### config.mk
export PLATFORM = asap7
export DESIGN_NAME = tlc_phase_sched_flat
export DESIGN_NICKNAME = d
export VERILOG_FILES = /design/src/rtl/tlc_pkg.sv /design/src/rtl/tlc_phase_sched_if.sv /design/src/rtl/tlc_tick_gen.sv /design/src/rtl/tlc_phase_sched.sv /design/src/flat_wrapper.sv
export SDC_FILE = /design/constraint.sdc
export NUM_CORES = 1
export LEC_CHECK = 0
export CORE_UTILIZATION = 30
export CORNER = TC
export DETAILED_ROUTE_END_ITERATION = 8
export DONT_BUFFER_PORTS = 1
export SYNTH_ARGS = -nofsm -noshare
export SYNTH_HDL_FRONTEND = slang
export SYNTH_SLANG_ARGS = --single-unit
### constraint.sdc
# times in ps, capacitances in fF
create_clock -name clock -period 310 [get_ports clock]
set_clock_uncertainty 10 [all_clocks]
set_input_delay 46.5 -clock clock [delete_from_list [all_inputs] [get_ports clock]]
set_output_delay 46.5 -clock clock [all_outputs]
set_load 2 [all_outputs]
### src/rtl/tlc_pkg.sv
// Shared types and constants for the two-road phase scheduler: phase encoding,
// default durations and the phase-to-lamp decode.
package tlc_pkg;

  typedef enum logic [2:0] {
    PH_G1 = 3'd0,
    PH_Y1 = 3'd1,
    PH_R1 = 3'd2,
    PH_G2 = 3'd3,
    PH_Y2 = 3'd4,
    PH_R2 = 3'd5
  } phase_t;

  localparam int unsigned T_GRN_MIN_DEF = 8;
  localparam int unsigned T_GRN_MAX_DEF = 32;
  localparam int unsigned T_YLW_DEF     = 4;
  localparam int unsigned T_ALLRED_DEF  = 2;
  localparam int unsigned T_WALK_DEF    = 6;
  localparam int unsigned PRESCALE_DEF  = 16;

  typedef struct packed {
    logic grn1;
    logic ylw1;
    logic red1;
    logic grn2;
    logic ylw2;
    logic red2;
  } lamps_t;

  // Exactly one lamp per road is lit in every phase.
  function automatic lamps_t lamp_decode(phase_t ph);
    lamps_t l;
    l = '0;
    case (ph)
      PH_G1:        begin l.grn1 = 1'b1; l.red2 = 1'b1; end
      PH_Y1:        begin l.ylw1 = 1'b1; l.red2 = 1'b1; end
      PH_G2:        begin l.red1 = 1'b1; l.grn2 = 1'b1; end
      PH_Y2:        begin l.red1 = 1'b1; l.ylw2 = 1'b1; end
      default:      begin l.red1 = 1'b1; l.red2 = 1'b1; end
    endcase
    return l;
  endfunction

endpackage

### src/rtl/tlc_phase_sched_if.sv
// Sensor inputs and lamp outputs of the phase scheduler, grouped as one bundle.
interface tlc_phase_sched_if;
  logic       FM;
  logic       PED;
  logic       TEST;
  logic       GRN1;
  logic       YLW1;
  logic       RED1;
  logic       GRN2;
  logic       YLW2;
  logic       RED2;
  logic       WALK;
  logic [2:0] PHASE;

  modport master (
    output FM, PED, TEST,
    input  GRN1, YLW1, RED1, GRN2, YLW2, RED2, WALK, PHASE
  );

  modport slave (
    input  FM, PED, TEST,
    output GRN1, YLW1, RED1, GRN2, YLW2, RED2, WALK, PHASE
  );
endinterface

### src/rtl/tlc_tick_gen.sv
// Duration tick source: free-running prescaler, overridden to one tick per
// clock (prescaler parked at 0) while test mode is selected.
module tlc_tick_gen #(
  parameter int unsigned PRESCALE = 16
) (
  input  logic clk,
  input  logic rst,
  input  logic test_i,
  output logic tick_o
);

  localparam int PW = $clog2(PRESCALE);
  localparam logic [PW-1:0] WRAP = PW'(PRESCALE - 1);

  logic [PW-1:0] presc_q, presc_d;
  logic          wrap;

  assign wrap   = (presc_q == WRAP);
  assign tick_o = test_i | wrap;

  always_comb begin
    presc_d = presc_q + 1'b1;
    if (test_i || wrap) presc_d = '0;
  end

  always_ff @(posedge clk) begin
    if (rst) presc_q <= '0;
    else     presc_q <= presc_d;
  end

endmodule

### src/rtl/tlc_phase_sched.sv
// Six-phase highway/farm-road scheduler: sensor synchronisers, pedestrian
// latch, per-phase duration timer and the phase FSM that drives the lamps.
module tlc_phase_sched
  import tlc_pkg::*;
#(
  parameter int unsigned T_GRN_MIN = T_GRN_MIN_DEF,
  parameter int unsigned T_GRN_MAX = T_GRN_MAX_DEF,
  parameter int unsigned T_YLW     = T_YLW_DEF,
  parameter int unsigned T_ALLRED  = T_ALLRED_DEF,
  parameter int unsigned T_WALK    = T_WALK_DEF,
  parameter int unsigned PRESCALE  = PRESCALE_DEF
) (
  input  logic             clock,
  input  logic             CLR,
  tlc_phase_sched_if.slave io
);

  localparam int TW = $clog2(T_GRN_MAX);
  localparam logic [TW-1:0] LD_G1  = TW'(T_GRN_MIN - 1);
  localparam logic [TW-1:0] LD_YLW = TW'(T_YLW - 1);
  localparam logic [TW-1:0] LD_AR  = TW'(T_ALLRED - 1);
  localparam logic [TW-1:0] LD_G2  = TW'(T_GRN_MAX - 1);
  // G2 timer values at which min-green is satisfied / the walk interval ends,
  // counting the current tick as elapsed.
  localparam logic [TW-1:0] MIN_PT   = TW'(T_GRN_MAX - T_GRN_MIN);
  localparam logic [TW-1:0] WALK_END = TW'(T_GRN_MAX - T_WALK);

  phase_t        phase_q, phase_d;
  logic [TW-1:0] timer_q, timer_d;
  logic          ped_pend_q, ped_pend_d;
  logic          walk_q, walk_d;
  logic          fm_s1_q, fm_s2_q, ped_s1_q, ped_s2_q;
  logic          tick, farm_req, ped_s, tmr_zero;
  lamps_t        lamps;

  tlc_tick_gen #(.PRESCALE(PRESCALE)) u_tick (
    .clk    (clock),
    .rst    (CLR),
    .test_i (io.TEST),
    .tick_o (tick)
  );

  assign farm_req = fm_s2_q;
  assign ped_s    = ped_s2_q;
  assign tmr_zero = (timer_q == '0);

  always_comb begin
    phase_d    = phase_q;
    timer_d    = timer_q;
    ped_pend_d = ped_pend_q | ped_s;
    walk_d     = walk_q;
    if (tick) begin
      case (phase_q)
        PH_G1: begin
          if (!tmr_zero) timer_d = timer_q - 1'b1;
          else if (farm_req || ped_pend_q) begin
            phase_d = PH_Y1;
            timer_d = LD_YLW;
          end
        end
        PH_Y1: begin
          if (!tmr_zero) timer_d = timer_q - 1'b1;
          else begin
            phase_d = PH_R1;
            timer_d = LD_AR;
          end
        end
        PH_R1: begin
          if (!tmr_zero) timer_d = timer_q - 1'b1;
          else begin
            // A press arriving on the entry cycle is served by this G2.
            phase_d    = PH_G2;
            timer_d    = LD_G2;
            walk_d     = ped_pend_q | ped_s;
            ped_pend_d = 1'b0;
          end
        end
        PH_G2: begin
          if (tmr_zero || (!farm_req && (timer_q <= MIN_PT) && !walk_q)) begin
            phase_d = PH_Y2;
            timer_d = LD_YLW;
            walk_d  = 1'b0;
          end else begin
            timer_d = timer_q - 1'b1;
            if (timer_q == WALK_END) walk_d = 1'b0;
          end
        end
        PH_Y2: begin
          if (!tmr_zero) timer_d = timer_q - 1'b1;
          else begin
            phase_d = PH_R2;
            timer_d = LD_AR;
          end
        end
        PH_R2: begin
          if (!tmr_zero) timer_d = timer_q - 1'b1;
          else begin
            phase_d = PH_G1;
            timer_d = LD_G1;
          end
        end
        default: begin
          phase_d = PH_G1;
          timer_d = LD_G1;
          walk_d  = 1'b0;
        end
      endcase
    end
  end

  always_ff @(posedge clock) begin
    if (CLR) begin
      phase_q    <= PH_G1;
      timer_q    <= LD_G1;
      ped_pend_q <= 1'b0;
      walk_q     <= 1'b0;
      fm_s1_q    <= 1'b0;
      fm_s2_q    <= 1'b0;
      ped_s1_q   <= 1'b0;
      ped_s2_q   <= 1'b0;
    end else begin
      phase_q    <= phase_d;
      timer_q    <= timer_d;
      ped_pend_q <= ped_pend_d;
      walk_q     <= walk_d;
      fm_s1_q    <= io.FM;
      fm_s2_q    <= fm_s1_q;
      ped_s1_q   <= io.PED;
      ped_s2_q   <= ped_s1_q;
    end
  end

  assign lamps    = lamp_decode(phase_q);
  assign io.GRN1  = lamps.grn1;
  assign io.YLW1  = lamps.ylw1;
  assign io.RED1  = lamps.red1;
  assign io.GRN2  = lamps.grn2;
  assign io.YLW2  = lamps.ylw2;
  assign io.RED2  = lamps.red2;
  assign io.WALK  = walk_q;
  assign io.PHASE = phase_q;

endmodule

### src/flat_wrapper.sv
// flat-port wrapper written by rule: the top's interface ports become plain ports
module tlc_phase_sched_flat import tlc_pkg::*;
#(
  parameter int unsigned T_GRN_MIN = T_GRN_MIN_DEF,
  parameter int unsigned T_GRN_MAX = T_GRN_MAX_DEF,
  parameter int unsigned T_YLW     = T_YLW_DEF,
  parameter int unsigned T_ALLRED  = T_ALLRED_DEF,
  parameter int unsigned T_WALK    = T_WALK_DEF,
  parameter int unsigned PRESCALE  = PRESCALE_DEF
)
  (clock, CLR, io_FM, io_PED, io_TEST, io_GRN1, io_YLW1, io_RED1, io_GRN2, io_YLW2, io_RED2, io_WALK, io_PHASE);
  tlc_phase_sched_if io_i ();
  input  logic clock;
  input  logic CLR;
  input wire logic [$bits(io_i.FM)-1:0] io_FM;
  input wire logic [$bits(io_i.PED)-1:0] io_PED;
  input wire logic [$bits(io_i.TEST)-1:0] io_TEST;
  output wire logic [$bits(io_i.GRN1)-1:0] io_GRN1;
  output wire logic [$bits(io_i.YLW1)-1:0] io_YLW1;
  output wire logic [$bits(io_i.RED1)-1:0] io_RED1;
  output wire logic [$bits(io_i.GRN2)-1:0] io_GRN2;
  output wire logic [$bits(io_i.YLW2)-1:0] io_YLW2;
  output wire logic [$bits(io_i.RED2)-1:0] io_RED2;
  output wire logic [$bits(io_i.WALK)-1:0] io_WALK;
  output wire logic [$bits(io_i.PHASE)-1:0] io_PHASE;
  assign io_i.FM = io_FM;
  assign io_i.PED = io_PED;
  assign io_i.TEST = io_TEST;
  assign io_GRN1 = io_i.GRN1;
  assign io_YLW1 = io_i.YLW1;
  assign io_RED1 = io_i.RED1;
  assign io_GRN2 = io_i.GRN2;
  assign io_YLW2 = io_i.YLW2;
  assign io_RED2 = io_i.RED2;
  assign io_WALK = io_i.WALK;
  assign io_PHASE = io_i.PHASE;
  tlc_phase_sched #(.T_GRN_MIN(T_GRN_MIN), .T_GRN_MAX(T_GRN_MAX), .T_YLW(T_YLW), .T_ALLRED(T_ALLRED), .T_WALK(T_WALK), .PRESCALE(PRESCALE)) u_core (.clock(clock), .CLR(CLR), .io(io_i));
endmodule
### asap7_excerpts/config.mk
# From asap7/config.mk (excerpt)
# A value set with ?= is a default, which the design's own settings replace.
export DONT_USE_CELLS          = *x1p*_ASAP7* *xp*_ASAP7*
export DONT_USE_CELLS          += SDF* ICG*
export MIN_ROUTING_LAYER       ?= M2
export MIN_CLK_ROUTING_LAYER   ?= M4
export MAX_ROUTING_LAYER       ?= M7
### asap7_excerpts/tech.lef
# From asap7/lef/asap7_tech_1x_201209.lef (excerpt)
LAYER M1
  TYPE ROUTING ;
  DIRECTION VERTICAL ;
  PITCH 0.036 ;
  WIDTH 0.018 ;
END M1
LAYER M2
  TYPE ROUTING ;
  DIRECTION HORIZONTAL ;
  WIDTH 0.018 ;
  PITCH 0.045 0.036 ;
END M2
LAYER M3
  TYPE ROUTING ;
  DIRECTION VERTICAL ;
  PITCH 0.036 ;
  WIDTH 0.018 ;
END M3
LAYER M4
  TYPE ROUTING ;
  DIRECTION HORIZONTAL ;
  PITCH 0.048 ;
  WIDTH 0.024 ;
END M4
LAYER M5
  TYPE ROUTING ;
  DIRECTION VERTICAL ;
  PITCH 0.048 ;
  WIDTH 0.024 ;
END M5
LAYER M6
  TYPE ROUTING ;
  DIRECTION HORIZONTAL ;
  PITCH 0.064 ;
  WIDTH 0.032 ;
END M6
LAYER M7
  TYPE ROUTING ;
  DIRECTION VERTICAL ;
  PITCH 0.064 ;
  WIDTH 0.032 ;
  TYPE ROUTING ;
  DIRECTION VERTICAL ;
END M7
# From asap7/lef/asap7sc7p5t_28_R_1x_220121a.lef (excerpt)
SITE asap7sc7p5t
  CLASS CORE ;
  SIZE 0.054 BY 0.270 ;
END asap7sc7p5t
### asap7_excerpts/setRC.tcl
# From asap7/setRC.tcl (excerpt)
# Resistance in kohm and capacitance in fF, per um of wire. Final timing uses extracted values instead.
set_layer_rc -layer M2 -resistance 4.62311E-02 -capacitance 1.84542E-01
set_layer_rc -layer M3 -resistance 3.63251E-02 -capacitance 1.53955E-01
set_layer_rc -layer M4 -resistance 2.03083E-02 -capacitance 1.89434E-01
set_layer_rc -layer M5 -resistance 1.93005E-02 -capacitance 1.71593E-01
set_layer_rc -layer M6 -resistance 1.18619E-02 -capacitance 1.76146E-01
set_layer_rc -layer M7 -resistance 1.25311E-02 -capacitance 1.47030E-01
set_wire_rc -signal -resistance 3.23151E-02 -capacitance 1.73323E-01
set_wire_rc -clock -resistance 5.13971E-02 -capacitance 1.44549E-01
### asap7_excerpts/cells.lib
/* Excerpt of the cell library that the flow read, with its values unchanged. It holds, for a
   selection of cell families, the type with the most instances after synthesis of run 1. It also
   covers part of the worst setup path after layout of run 1. Some of that path's arcs have their
   delay table, with only the index points near the path's slews and loads. Where several tables fit
   an arc's edges, the slowest sets its delay; tables that set no delay on this path are left out.
   Further tables are examples, with their first few index points only. All files have the units and
   conditions of the first. Other cells, attributes and tables are omitted. */
/* asap7/lib/NLDM/asap7sc7p5t_INVBUF_RVT_TT_nldm_220122.lib.gz */
library (asap7sc7p5t_INVBUF_RVT_TT_nldm_211120) {
  delay_model : table_lookup;
  capacitive_load_unit (1,ff);
  leakage_power_unit : "1pW";
  time_unit : "1ps";
  voltage_unit : "1V";
  input_threshold_pct_fall : 50;
  input_threshold_pct_rise : 50;
  nom_temperature : 25;
  nom_voltage : 0.7;
  output_threshold_pct_fall : 50;
  output_threshold_pct_rise : 50;
  slew_lower_threshold_pct_fall : 10;
  slew_lower_threshold_pct_rise : 10;
  slew_upper_threshold_pct_fall : 90;
  slew_upper_threshold_pct_rise : 90;
  operating_conditions (PVT_0P7V_25C) {
    process : 1;
    temperature : 25;
    voltage : 0.7;
  }
  lu_table_template (delay_template_7x7_x1) {
    variable_1 : input_net_transition;
    variable_2 : total_output_net_capacitance;
  }
  cell (BUFx3_ASAP7_75t_R) {
    area : 0.08748;
    pin (Y) {
      direction : output;
      function : "A";
      timing () {
        related_pin : "A";
        timing_sense : positive_unate;
        timing_type : combinational;
        cell_fall (delay_template_7x7_x1) {
          index_1 ("20, 40, 80");
          index_2 ("2.88, 5.76");
          values ( \
            "24.2364, 27.9728", \
            "30.5576, 34.4179", \
            "39.3076, 43.3931" \
          );
        }
      }
    }
    pin (A) {
      direction : input;
      capacitance : 0.62959;
    }
  }
  cell (INVx1_ASAP7_75t_R) {
    area : 0.04374;
    leakage_power () {
      value : 51.1588;
    }
    pin (Y) {
      direction : output;
      function : "!A";
    }
    pin (A) {
      direction : input;
      capacitance : 0.619928;
    }
  }
}
/* asap7/lib/NLDM/asap7sc7p5t_OA_RVT_TT_nldm_211120.lib.gz */
library (asap7sc7p5t_OA_RVT_TT_nldm_211120) {
  lu_table_template (delay_template_7x7_x1) {
    variable_1 : input_net_transition;
    variable_2 : total_output_net_capacitance;
  }
  cell (OA21x2_ASAP7_75t_R) {
    area : 0.10206;
    leakage_power () {
      value : 177.822;
    }
    pin (Y) {
      direction : output;
      function : "(A1 * B) + (A2 * B)";
      timing () {
        related_pin : "B";
        timing_sense : positive_unate;
        timing_type : combinational;
        when : "(A1 * !A2)";
        cell_fall (delay_template_7x7_x1) {
          index_1 ("20, 40, 80");
          index_2 ("1.44, 2.88, 5.76, 11.52");
          values ( \
            "22.3075, 25.2924, 30.4652, 40.0904", \
            "28.3945, 31.4929, 36.7573, 46.3906", \
            "36.7889, 40.1235, 45.6043, 55.4034" \
          );
        }
      }
    }
    pin (A1) {
      direction : input;
      capacitance : 0.554684;
    }
    pin (A2) {
      direction : input;
      capacitance : 0.584891;
    }
    pin (B) {
      direction : input;
      capacitance : 0.572654;
    }
  }
}
/* asap7/lib/NLDM/asap7sc7p5t_SEQ_RVT_TT_nldm_220123.lib */
library (asap7sc7p5t_SEQ_RVT_TT_nldm_220123) {
  lu_table_template (delay_template_7x7) {
    variable_1 : input_net_transition;
    variable_2 : total_output_net_capacitance;
  }
  power_lut_template (passive_power_template_7x1) {
    variable_1 : input_transition_time;
  }
  cell (DFFHQNx1_ASAP7_75t_R) {
    area : 0.2916;
    leakage_power () {
      value : 229.737;
    }
    pin (QN) {
      direction : output;
      function : "IQN";
      timing () {
        related_pin : "CLK";
        timing_sense : non_unate;
        timing_type : rising_edge;
        cell_fall (delay_template_7x7) {
          index_1 ("20, 40, 80");
          index_2 ("5.76, 11.52, 23.04");
          values ( \
            "76.3841, 97.0178, 135.181", \
            "82.014, 102.663, 140.816", \
            "89.7627, 110.403, 148.556" \
          );
        }
      }
    }
    pin (CLK) {
      direction : input;
      capacitance : 0.474736;
      internal_power () {
        when : "(!D * !QN)";
        fall_power (passive_power_template_7x1) {
          index_1 ("5, 10");
          values ( \
            "0.573837, 0.570405" \
          );
        }
      }
    }
    pin (D) {
      direction : input;
      capacitance : 0.558822;
    }
    ff (IQN,IQNN) {
      clocked_on : "CLK";
      next_state : "!D";
    }
  }
}
/* asap7/lib/NLDM/asap7sc7p5t_SIMPLE_RVT_TT_nldm_211120.lib.gz */
library (asap7sc7p5t_SIMPLE_RVT_TT_nldm_211120) {
  lu_table_template (delay_template_7x7_x1) {
    variable_1 : input_net_transition;
    variable_2 : total_output_net_capacitance;
  }
  cell (AND2x2_ASAP7_75t_R) {
    area : 0.08748;
    leakage_power () {
      value : 149.786;
    }
    pin (Y) {
      direction : output;
      function : "(A * B)";
    }
    pin (A) {
      direction : input;
      capacitance : 0.483326;
    }
    pin (B) {
      direction : input;
      capacitance : 0.526322;
    }
  }
  cell (OR3x1_ASAP7_75t_R) {
    area : 0.08748;
    pin (Y) {
      direction : output;
      function : "(A) + (B) + (C)";
      timing () {
        related_pin : "C";
        timing_sense : positive_unate;
        timing_type : combinational;
        cell_fall (delay_template_7x7_x1) {
          index_1 ("10, 20");
          index_2 ("0.72, 1.44, 2.88");
          values ( \
            "29.074, 32.6708, 38.621", \
            "31.1625, 34.7543, 40.6799" \
          );
        }
      }
    }
    pin (A) {
      direction : input;
      capacitance : 0.591509;
    }
    pin (B) {
      direction : input;
      capacitance : 0.553062;
    }
    pin (C) {
      direction : input;
      capacitance : 0.553348;
    }
  }
}
# ---- The excerpt's cells in the synthesized netlist of run 1
# cell_type count total_area_um2
set synth_cells_by_type {}
lappend synth_cells_by_type {DFFHQNx1 18 5.249}
lappend synth_cells_by_type {INVx1 11 0.481}
lappend synth_cells_by_type {OA21x2 10 1.021}
lappend synth_cells_by_type {AND2x2 9 0.787}
lappend synth_cells_by_type {OR3x1 5 0.437}
lappend synth_cells_by_type {BUFx3 1 0.087}
lappend synth_cells_by_type {{other types (26)} 70 8.325}
lappend synth_cells_by_type {total 124 16.388}

# ---- Worst setup path after layout of run 1, arc by arc
# Loads are pin plus wire capacitance. Wire resistance can move a delay away from a plain table lookup.
dict set report layout_launch {
  kind {reg-to-output}
  launch_clock_arrival_ps 45.1
}
# cell_type pins edges input_wire_delay_ps input_slew_ps output_load_fF arc_delay_ps out_arrival_ps
set layout_arcs {}
lappend layout_arcs {DFFHQNx1 {CLK to QN} {rise to fall} 0.0 31.3 6.97 83.6 128.7}
lappend layout_arcs {BUFx3 {A to Y} {fall to fall} 0.5 63.1 5.07 38.5 167.8}
lappend layout_arcs {OR3x1 {C to Y} {fall to fall} 0.2 18.3 2.55 38.9 206.9}
lappend layout_arcs {OA21x2 {B to Y} {fall to fall} 0.2 25.8 3.31 27.7 234.7}
dict set report layout_capture {
  t_arrival_ps 235.1
  required_ps 253.5
  slack_ps 18.4
}

==> flow_summary.ini, run 1 <==
[status]
outcome = completed

[routing]
first_iter_violations = 11
antenna_left = 0
drc = 0
m4_length_um = 16
firstDrtPassIters = 3
wl_m2_um = 112
via_per_inst = 5.87
via_count = 1075
routed_wl_um = 292
routedWlPerCell_um = 1.60
wl_m3_um = 152

[clock_tree]
clock-root-buffer = BUFx2
worstSkewPairLatency_ps = 47
clk_pin_slew_worst_paths_ps = 31
cts_buffers = 3
h-tree-depth = 1
cts.sinks = 18
cts_buffer_depth = 2
tritoncts = built

[global_route]
gr-total-overflow = 0
grt_pass1_wl_um = 470
grt_pass1_vias = 1032
grt_max_degree = 12
track_usage_pct = 4.29

[layout]
post-route-util_pct = 33.7
final_cell_mix = DFFHQNx1, INVx1, OA21x2
antenna_cells = 0
fillerInstances = 237
final_area_sq_um = 18.1
area_growth_pct = 10.1
drive_gt1_share_pct = 41.9
nets = 135
final_common_cell = DFFHQNx1

[power_and_ir_drop]
ir_drop_uv = 1390
leakagePower_nw = 16.3
p_total_mw = 0.123
sw_frac_of_total_pct = 24.9
combinationalPowerShare_pct = 9.7
p_seq_share_pct = 59.0
power.internal_mw = 0.0925
p_sw_mw = 0.0307
clkPwrFrac_pct = 31.3
p_per_area_nw_per_um2 = 6820

[critical_path]
rrSetupSlack_ps = 34
end_kind = output pin
arrival_ps = 235
path_delay_family = flip-flops
critical_path.slowest_cell = DFFHQNx1
max_stage_delay_ps = 84
path_class = register to output pin
path_cells = BUFx3 -> OR3x1 -> OA21x2
start_kind = register
path_buf_inv = 1
worst-path-max-fanout = 7
worstPathRequired_ps = 254

[min_path]
hp-class = input pin to register

[synthesis]
synth_cells = 124
syn_nets = 129
synth_seq_area_share_pct = 32.0
synth-seq-cells = 18
synth_cell_types = 32
syn_area_sq_um = 16.4
synth.avg_cell_area_sq_um = 0.132
ys_warn_count = 1

[timing]
fmax_ghz = 3.43
setup_violations = 0
max_slew_margin_pct = 74.9
fin_setup_tns_ps = 0
min_period_ps = 292
slew_violations = 0
worst_pin_slew_ps = 80.4
rsz0062_at_grt = false
period_share_pct = 94.1
hold_viol = 0

[placement]
port_buffers = 0
dp_hpwl_um = 221
place_congestion = 0.490
placed_area_sq_um = 17.4

[floorplan]
num_rows = 27
start_util_pct = 30.6
die_w_um = 9.39
core-area_sq_um = 53.5
io_pins = 15
die-area_sq_um = 88.2
die_h_um = 9.39

[run]
cap_violations = 0
-- per-layer routing --
metal	track usage (%)	vias up	share of wire (%)
M7	0	-	0
M6	0	0	0
M5	1.31	0	3.4
M4	1.91	14	5.5
M3	9.07	41	52
M2	8.42	574	38
M1	-	446	-
-- cells in the mapped netlist --
master	n	share of area, %
OA21x2	10	6.2
OAI21x1	3	2.1
BUFx6f	5	4.4
INVx4	1	0.53
OR2x2	1	0.53
BUFx2	1	0.44
XNOR2x2	1	0.98
AND5x1	2	1.4
AND5x2	2	3.6
AOI211x1	4	4.3
AND2x2	9	4.8
OA211x2	4	2.8
BUFx3	1	0.53
AND4x2	1	0.71
NAND2x2	2	1.8
INVx1	11	2.9
OR4x1	4	2.5
NOR2x2	1	0.89
OR3x2	1	0.62
AND3x1	6	3.2
AND3x2	1	0.62
AO21x2	4	2.5
INVx2	1	0.36
NAND2x1	3	1.6
AOI221x1	1	1.2
AO21x1	5	2.7
DFFHQNx1	18	32
NOR2x1	7	3.7
AOI21x1	6	4.3
AO221x2	1	0.98
OR3x1	5	2.7
XOR2x2	2	2.0
-- worst register-to-register path, delay by kind of cell (launching register included) --
family | cells | stage delay [ps]
AND/OR/NAND/NOR | 2 | 62
buffers and inverters | 1 | 39
AO/OA/AOI/OAI | 2 | 74
flip-flops | 1 | 84
-- sequential cells by signal, indices dropped and copies added, names as in the netlist --
register	flops
u_core.ped_s	1
u_core.u_tick.presc_q	4
u_core.farm_req	1
u_core.ped_s1_q	1
u_core.io.WALK	1
u_core.io.PHASE	3
u_core.ped_pend_q	1
u_core.fm_s1_q	1
u_core.timer_q	5
-- through the flow --
stage	worst slack [ps]	hold WS, ps	cells
after floorplan	61.3	38.9	124
after global placement	41.4	33.2	175
after detailed placement	35.3	33.3	175
after CTS	17.2	1.17	183
after global routing	9.84	0.260	183
final	18.4	2.63	183
-- final cells by class --
| cell class | count | area, sq um | area share [%] |
|---|---|---|---|
| clock buffers | 4 | 0.335 | 1.86 |
| inverters | 13 | 0.627 | 3.47 |
| multi-input cells | 86 | 9.62 | 53.3 |
| flip-flops and latches | 18 | 5.25 | 29.1 |
| well taps | 54 | 1.57 | 8.72 |
| repair buffers | 8 | 0.642 | 3.55 |
-- timing repair --
item | 4_1_cts | 5_1_grt
gates resized for setup | 0 | 0
hold buffers | 4 | 0
endpoints found under the hold margin | 13 | 0
endpoints found under the setup margin | 0 | 0
setup buffers | 0 | 0
-- kinds of logic after synthesis --
logic type / count (synthesis) / synth area share [%]
AND/OR/NAND/NOR: 45 / 28.6
AO/OA/AOI/OAI: 38 / 27.1
buffers and inverters: 20 / 9.25
flip-flops: 18 / 32.0
XOR/XNOR: 3 / 2.94
-- power by group through the flow --
stage          clock network (mW)  registers [mW]  logic [mW]
2_1_floorplan                   0          0.0744      0.0125
3_3_place_gp                    0          0.0756     0.00998
3_5_place_dp                    0          0.0757      0.0101
4_1_cts                    0.0394          0.0726      0.0120
5_1_grt                    0.0410          0.0728      0.0124
6_report                   0.0386          0.0726      0.0119
-- path summary, 6_finish.rpt --
check / from / depth (start not counted) / to
worst max-delay path: u_core.io.PHASE[1] / 3 / io_RED2
worst min-delay path: io_TEST / 3 / u_core.u_tick.presc_q[3]
worst max register to register: u_core.io.PHASE[1] / 5 / u_core.io.PHASE[0]
worst min register to register: u_core.ped_s1_q / 1 / u_core.ped_s
No activity file was read; power rests on OpenSTA's default activity.
==> run 2, diff against run 1 <==
--- a/config.mk
+++ b/config.mk
@@ -9,6 +9,7 @@
 export CORNER = TC
 export DETAILED_ROUTE_END_ITERATION = 8
 export DONT_BUFFER_PORTS = 1
+export REMOVE_ABC_BUFFERS = 1
 export SYNTH_ARGS = -nofsm -noshare
 export SYNTH_HDL_FRONTEND = slang
 export SYNTH_SLANG_ARGS = --single-unit
==> flow_summary.ini, run 2 (synthesized netlist as in run 1, its figures left out) <==
[status]
outcome = completed

[min_path]
hp-start = io_TEST
hp-class = input pin to register

[clock_tree]
worstSkewPairLatency_ps = 46
hold_buffers = 5
tritoncts = built
h-tree-depth = 1
cts_buffer_depth = 2
cts_buffers = 3
clk_pin_slew_worst_paths_ps = 33
clock-root-buffer = BUFx2
cts-resized-gates = 0
cts.sinks = 18
cts_setup_buffers = 0

[routing]
antenna_left = 0
first_iter_violations = 28
wl_m3_um = 145
highest_layer = M5
routed_wl_um = 299
routedWlPerCell_um = 1.62
m4_length_um = 29
wl_m2_um = 114
via_per_inst = 6.36
via_count = 1177
firstDrtPassIters = 2
drc = 0

[run]
cap_violations = 0

[critical_path]
critPathLaunch = u_core.io.PHASE[2]
start_kind = register
r2r_start = u_core.io.PHASE[1]
arrival_ps = 227
max_stage_delay_ps = 88
critical_path.slowest_cell = DFFHQNx1
worstPathRequired_ps = 254
path_class = register to output pin
worst-path-max-fanout = 7
end_kind = output pin
path_delay_family = flip-flops
path_buf_inv = 1
path_cells = INVx4 -> OR3x1 -> OA21x2

[layout]
area_growth_pct = 11.1
nets = 137
regMostFlops = u_core.timer_q
multi_input_area_sq_um = 9.62
seqCellArea_sq_um = 5.25
final_common_cell = DFFHQNx1
antenna_cells = 0
fillerInstances = 243
drive_gt1_share_pct = 42.7
largest_reg_flops = 5
final_cell_mix = DFFHQNx1, INVx1, OA21x2

[power_and_ir_drop]
leakagePower_nw = 16.5
p_per_area_nw_per_um2 = 6760
p_total_mw = 0.123
ir_drop_uv = 1320

[floorplan]
start_util_pct = 30.6
die_w_um = 9.39
core-area_sq_um = 53.5
die-area_sq_um = 88.2
io_pins = 15
num_rows = 27
die_h_um = 9.39

[timing]
worst_pin_slew_ps = 90.5
min_period_ps = 284
fmax_ghz = 3.52
period_share_pct = 91.6
setup_violations = 0
rsz0062_at_grt = false
max_slew_margin_pct = 71.7
hold_viol = 0
slew_violations = 0
fin_setup_tns_ps = 0

[global_route]
grt_max_degree = 12
track_usage_pct = 4.37
gr-total-overflow = 0
grt_pass1_vias = 1115
grt_pass1_wl_um = 486

[placement]
dp_hpwl_um = 220
place_congestion = 0.511
port_buffers = 0
run 2: cell count changes in the layout (fill, tap and decap cells not counted), sizes merged:
cell  change
BUF       +2
run 2: per-layer routing:
layer	GRT usage (%)	vias up
M4	1.86	13
M7	0	-
M5	1.36	0
M3	8.61	70
M6	0	0
M2	9.39	644
M1	-	450
run 2: final timing paths:
| path | end | slack, ps | cells past startpoint |
|---|---|---|---|
| hold / removal | u_core.u_tick.presc_q[3] | 3 | 3 |
| hold reg to reg | u_core.farm_req | 39 | 1 |
| setup reg to reg | u_core.io.PHASE[2] | 35 | 5 |
| setup / recovery | io_RED2 | 26 | 3 |
run 2: where the power goes:
group          leakage, nW  internal (mW)  total [mW]  switching (mW)
Sequential            3.98         0.0701      0.0727         0.00257
Combinational         12.2        0.00662      0.0121         0.00551
Clock                0.341         0.0159      0.0383          0.0224
Total                 16.5         0.0926       0.123          0.0305
run 2: per-stage QoR:
step / utilization, % / hold slack, ps / std cells / setup slack (ps) / area (sq um)
floorplan: - / 31.2 / 117 / 31.9 / 15.5
global placement: 32.7 / 33.2 / 176 / 38.8 / 17.5
detailed placement: 32.7 / 33.4 / 176 / 34.9 / 17.5
CTS: 34.0 / 2.05 / 185 / 23.7 / 18.2
global route: 34.0 / 1.62 / 185 / 18.2 / 18.2
finish: 34.0 / 2.59 / 185 / 26.1 / 18.2
run 2: worst register-to-register path, stage delays in order, from the launching register on:
cell      delay [ps]
DFFHQNx1          89
BUFx3             39
OR3x1             43
OA211x2           46
AND3x1            23
AOI211x1          14
run 2: layout make-up:
type | count | share of cell area [%]
timing repair buffer | 10 | 4.40
clock buffer | 4 | 1.84
multi-input combinational | 86 | 52.8
inverter | 13 | 3.44
sequential | 18 | 28.8
tap | 54 | 8.65
==> run 3, diff against run 2 <==
--- a/config.mk
+++ b/config.mk
@@ -5,11 +5,15 @@
 export SDC_FILE = /design/constraint.sdc
 export NUM_CORES = 1
 export LEC_CHECK = 0
+export CELL_PAD_IN_SITES_DETAIL_PLACEMENT = 1
+export CELL_PAD_IN_SITES_GLOBAL_PLACEMENT = 1
 export CORE_UTILIZATION = 30
 export CORNER = TC
 export DETAILED_ROUTE_END_ITERATION = 8
 export DONT_BUFFER_PORTS = 1
+export PLACE_DENSITY_LB_ADDON = 0.1
 export REMOVE_ABC_BUFFERS = 1
+export SLEW_MARGIN = 0
 export SYNTH_ARGS = -nofsm -noshare
 export SYNTH_HDL_FRONTEND = slang
 export SYNTH_SLANG_ARGS = --single-unit
==> flow_summary.ini, run 3 (synthesized netlist as in run 1, its figures left out) <==
[status]
outcome = completed

[power_and_ir_drop]
ir_drop_uv = 1200
leakagePower_nw = 16.7
p_per_area_nw_per_um2 = 6740
p_total_mw = 0.124

[floorplan]
core-area_sq_um = 53.5
die-area_sq_um = 88.2
io_pins = 15
die_h_um = 9.39
start_util_pct = 30.6
num_rows = 27
die_w_um = 9.39

[global_route]
gr-total-overflow = 0
grt_pass1_vias = 1092
grt_pass1_wl_um = 550
track_usage_pct = 5.14
grt_max_degree = 12

[critical_path]
critical_path.slowest_cell = DFFHQNx1
path_delay_family = flip-flops
max_stage_delay_ps = 90
end_kind = output pin
worstPathRequired_ps = 254
path_buf_inv = 1
start_kind = register
path_cells = BUFx3 -> NAND2x1 -> OA21x2
worst-path-max-fanout = 10
path_class = register to output pin
arrival_ps = 237

[layout]
regMostFlops = u_core.timer_q
drive_gt1_share_pct = 43.6
area_growth_pct = 12.1
fillerInstances = 308
largest_reg_flops = 5
antenna_cells = 0
post-route-util_pct = 34.3
final_cell_mix = DFFHQNx1, INVx1, OA21x2
final_area_sq_um = 18.4
nets = 139
final_common_cell = DFFHQNx1
fin_cells = 187

[timing]
min_period_ps = 294
worst_pin_slew_ps = 89.7
fin_setup_tns_ps = 0
rsz0062_at_grt = false
period_share_pct = 94.8
setup_violations = 0
fmax_ghz = 3.40
max_slew_margin_pct = 72.0
setup_ws_ps = 16.1
slew_violations = 0
hold_viol = 0
hold_slack_ps = 6.74

[run]
cap_violations = 0

[clock_tree]
tritoncts = built
cts_buffers = 3
cts.sinks = 18
worstSkewPairLatency_ps = 47
clk_pin_slew_worst_paths_ps = 35
h-tree-depth = 1
cts-resized-gates = 0
hold_buffers = 4
cts_buffer_depth = 2
cts_setup_buffers = 0
clock-root-buffer = BUFx2

[min_path]
hp-class = input pin to register

[routing]
drc = 0
via_per_inst = 6.05
m4_length_um = 27
via_count = 1131
routed_wl_um = 346
routedWlPerCell_um = 1.85
first_iter_violations = 16
wl_m2_um = 152
antenna_left = 0
firstDrtPassIters = 2
wl_m3_um = 159

[placement]
placed_area_sq_um = 17.6
place_inst = 177
pre_cts_ws_ps = 37.5
dp_hpwl_um = 263
place_congestion = 0.544
port_buffers = 0
[run 3: cell types whose count changed in the layout (fill, tap and decap cells not counted)]
cell,before,now
BUFx3,5,6
BUFx2,8,9
[run 3: worst reg2reg max path, delay by kind of cell, from the launching register on]
| kind | cells | stage delay, ps |
|---|---|---|
| buf+inv | 1 | 25 |
| flops | 1 | 94 |
| compound gates | 2 | 65 |
| simple gates | 2 | 70 |
[run 3: worst paths after layout]
check                            end          startpoint  cells after the start  slack [ps]
hold reg to reg         u_core.ped_s     u_core.ped_s1_q                      1          38
setup reg to reg  u_core.io.PHASE[1]  u_core.io.PHASE[2]                      5          34
hold / removal     u_core.timer_q[4]                 CLR                      2           7
setup / recovery             io_RED2  u_core.io.PHASE[0]                      3          16
[run 3: power breakdown]
part / internal, mW / switching (mW) / total (mW)
clock network: 0.0159 / 0.0224 / 0.0383
registers: 0.0701 / 0.00215 / 0.0723
logic: 0.00711 / 0.00620 / 0.0133
[run 3: cell type report]
class / instances / area, sq um / share of cell area, %
Inverter: 13 / 0.627 / 3.41
Clock buffer: 4 / 0.335 / 1.83
Timing Repair Buffer: 12 / 0.962 / 5.24
Multi-Input combinational cell: 86 / 9.62 / 52.4
Tap cell: 54 / 1.57 / 8.57
Sequential cell: 18 / 5.25 / 28.6
[run 3: layer usage]
| metal | vias to the layer above | track usage (%) | part of all wire, % |
|---|---|---|---|
| M1 | 454 | - | - |
| M2 | 633 | 11.6 | 44 |
| M3 | 36 | 9.75 | 46 |
| M4 | 8 | 2.05 | 7.8 |
| M5 | 0 | 1.61 | 2.0 |
| M6 | 0 | 0 | 0 |
| M7 | - | 0 | 0 |
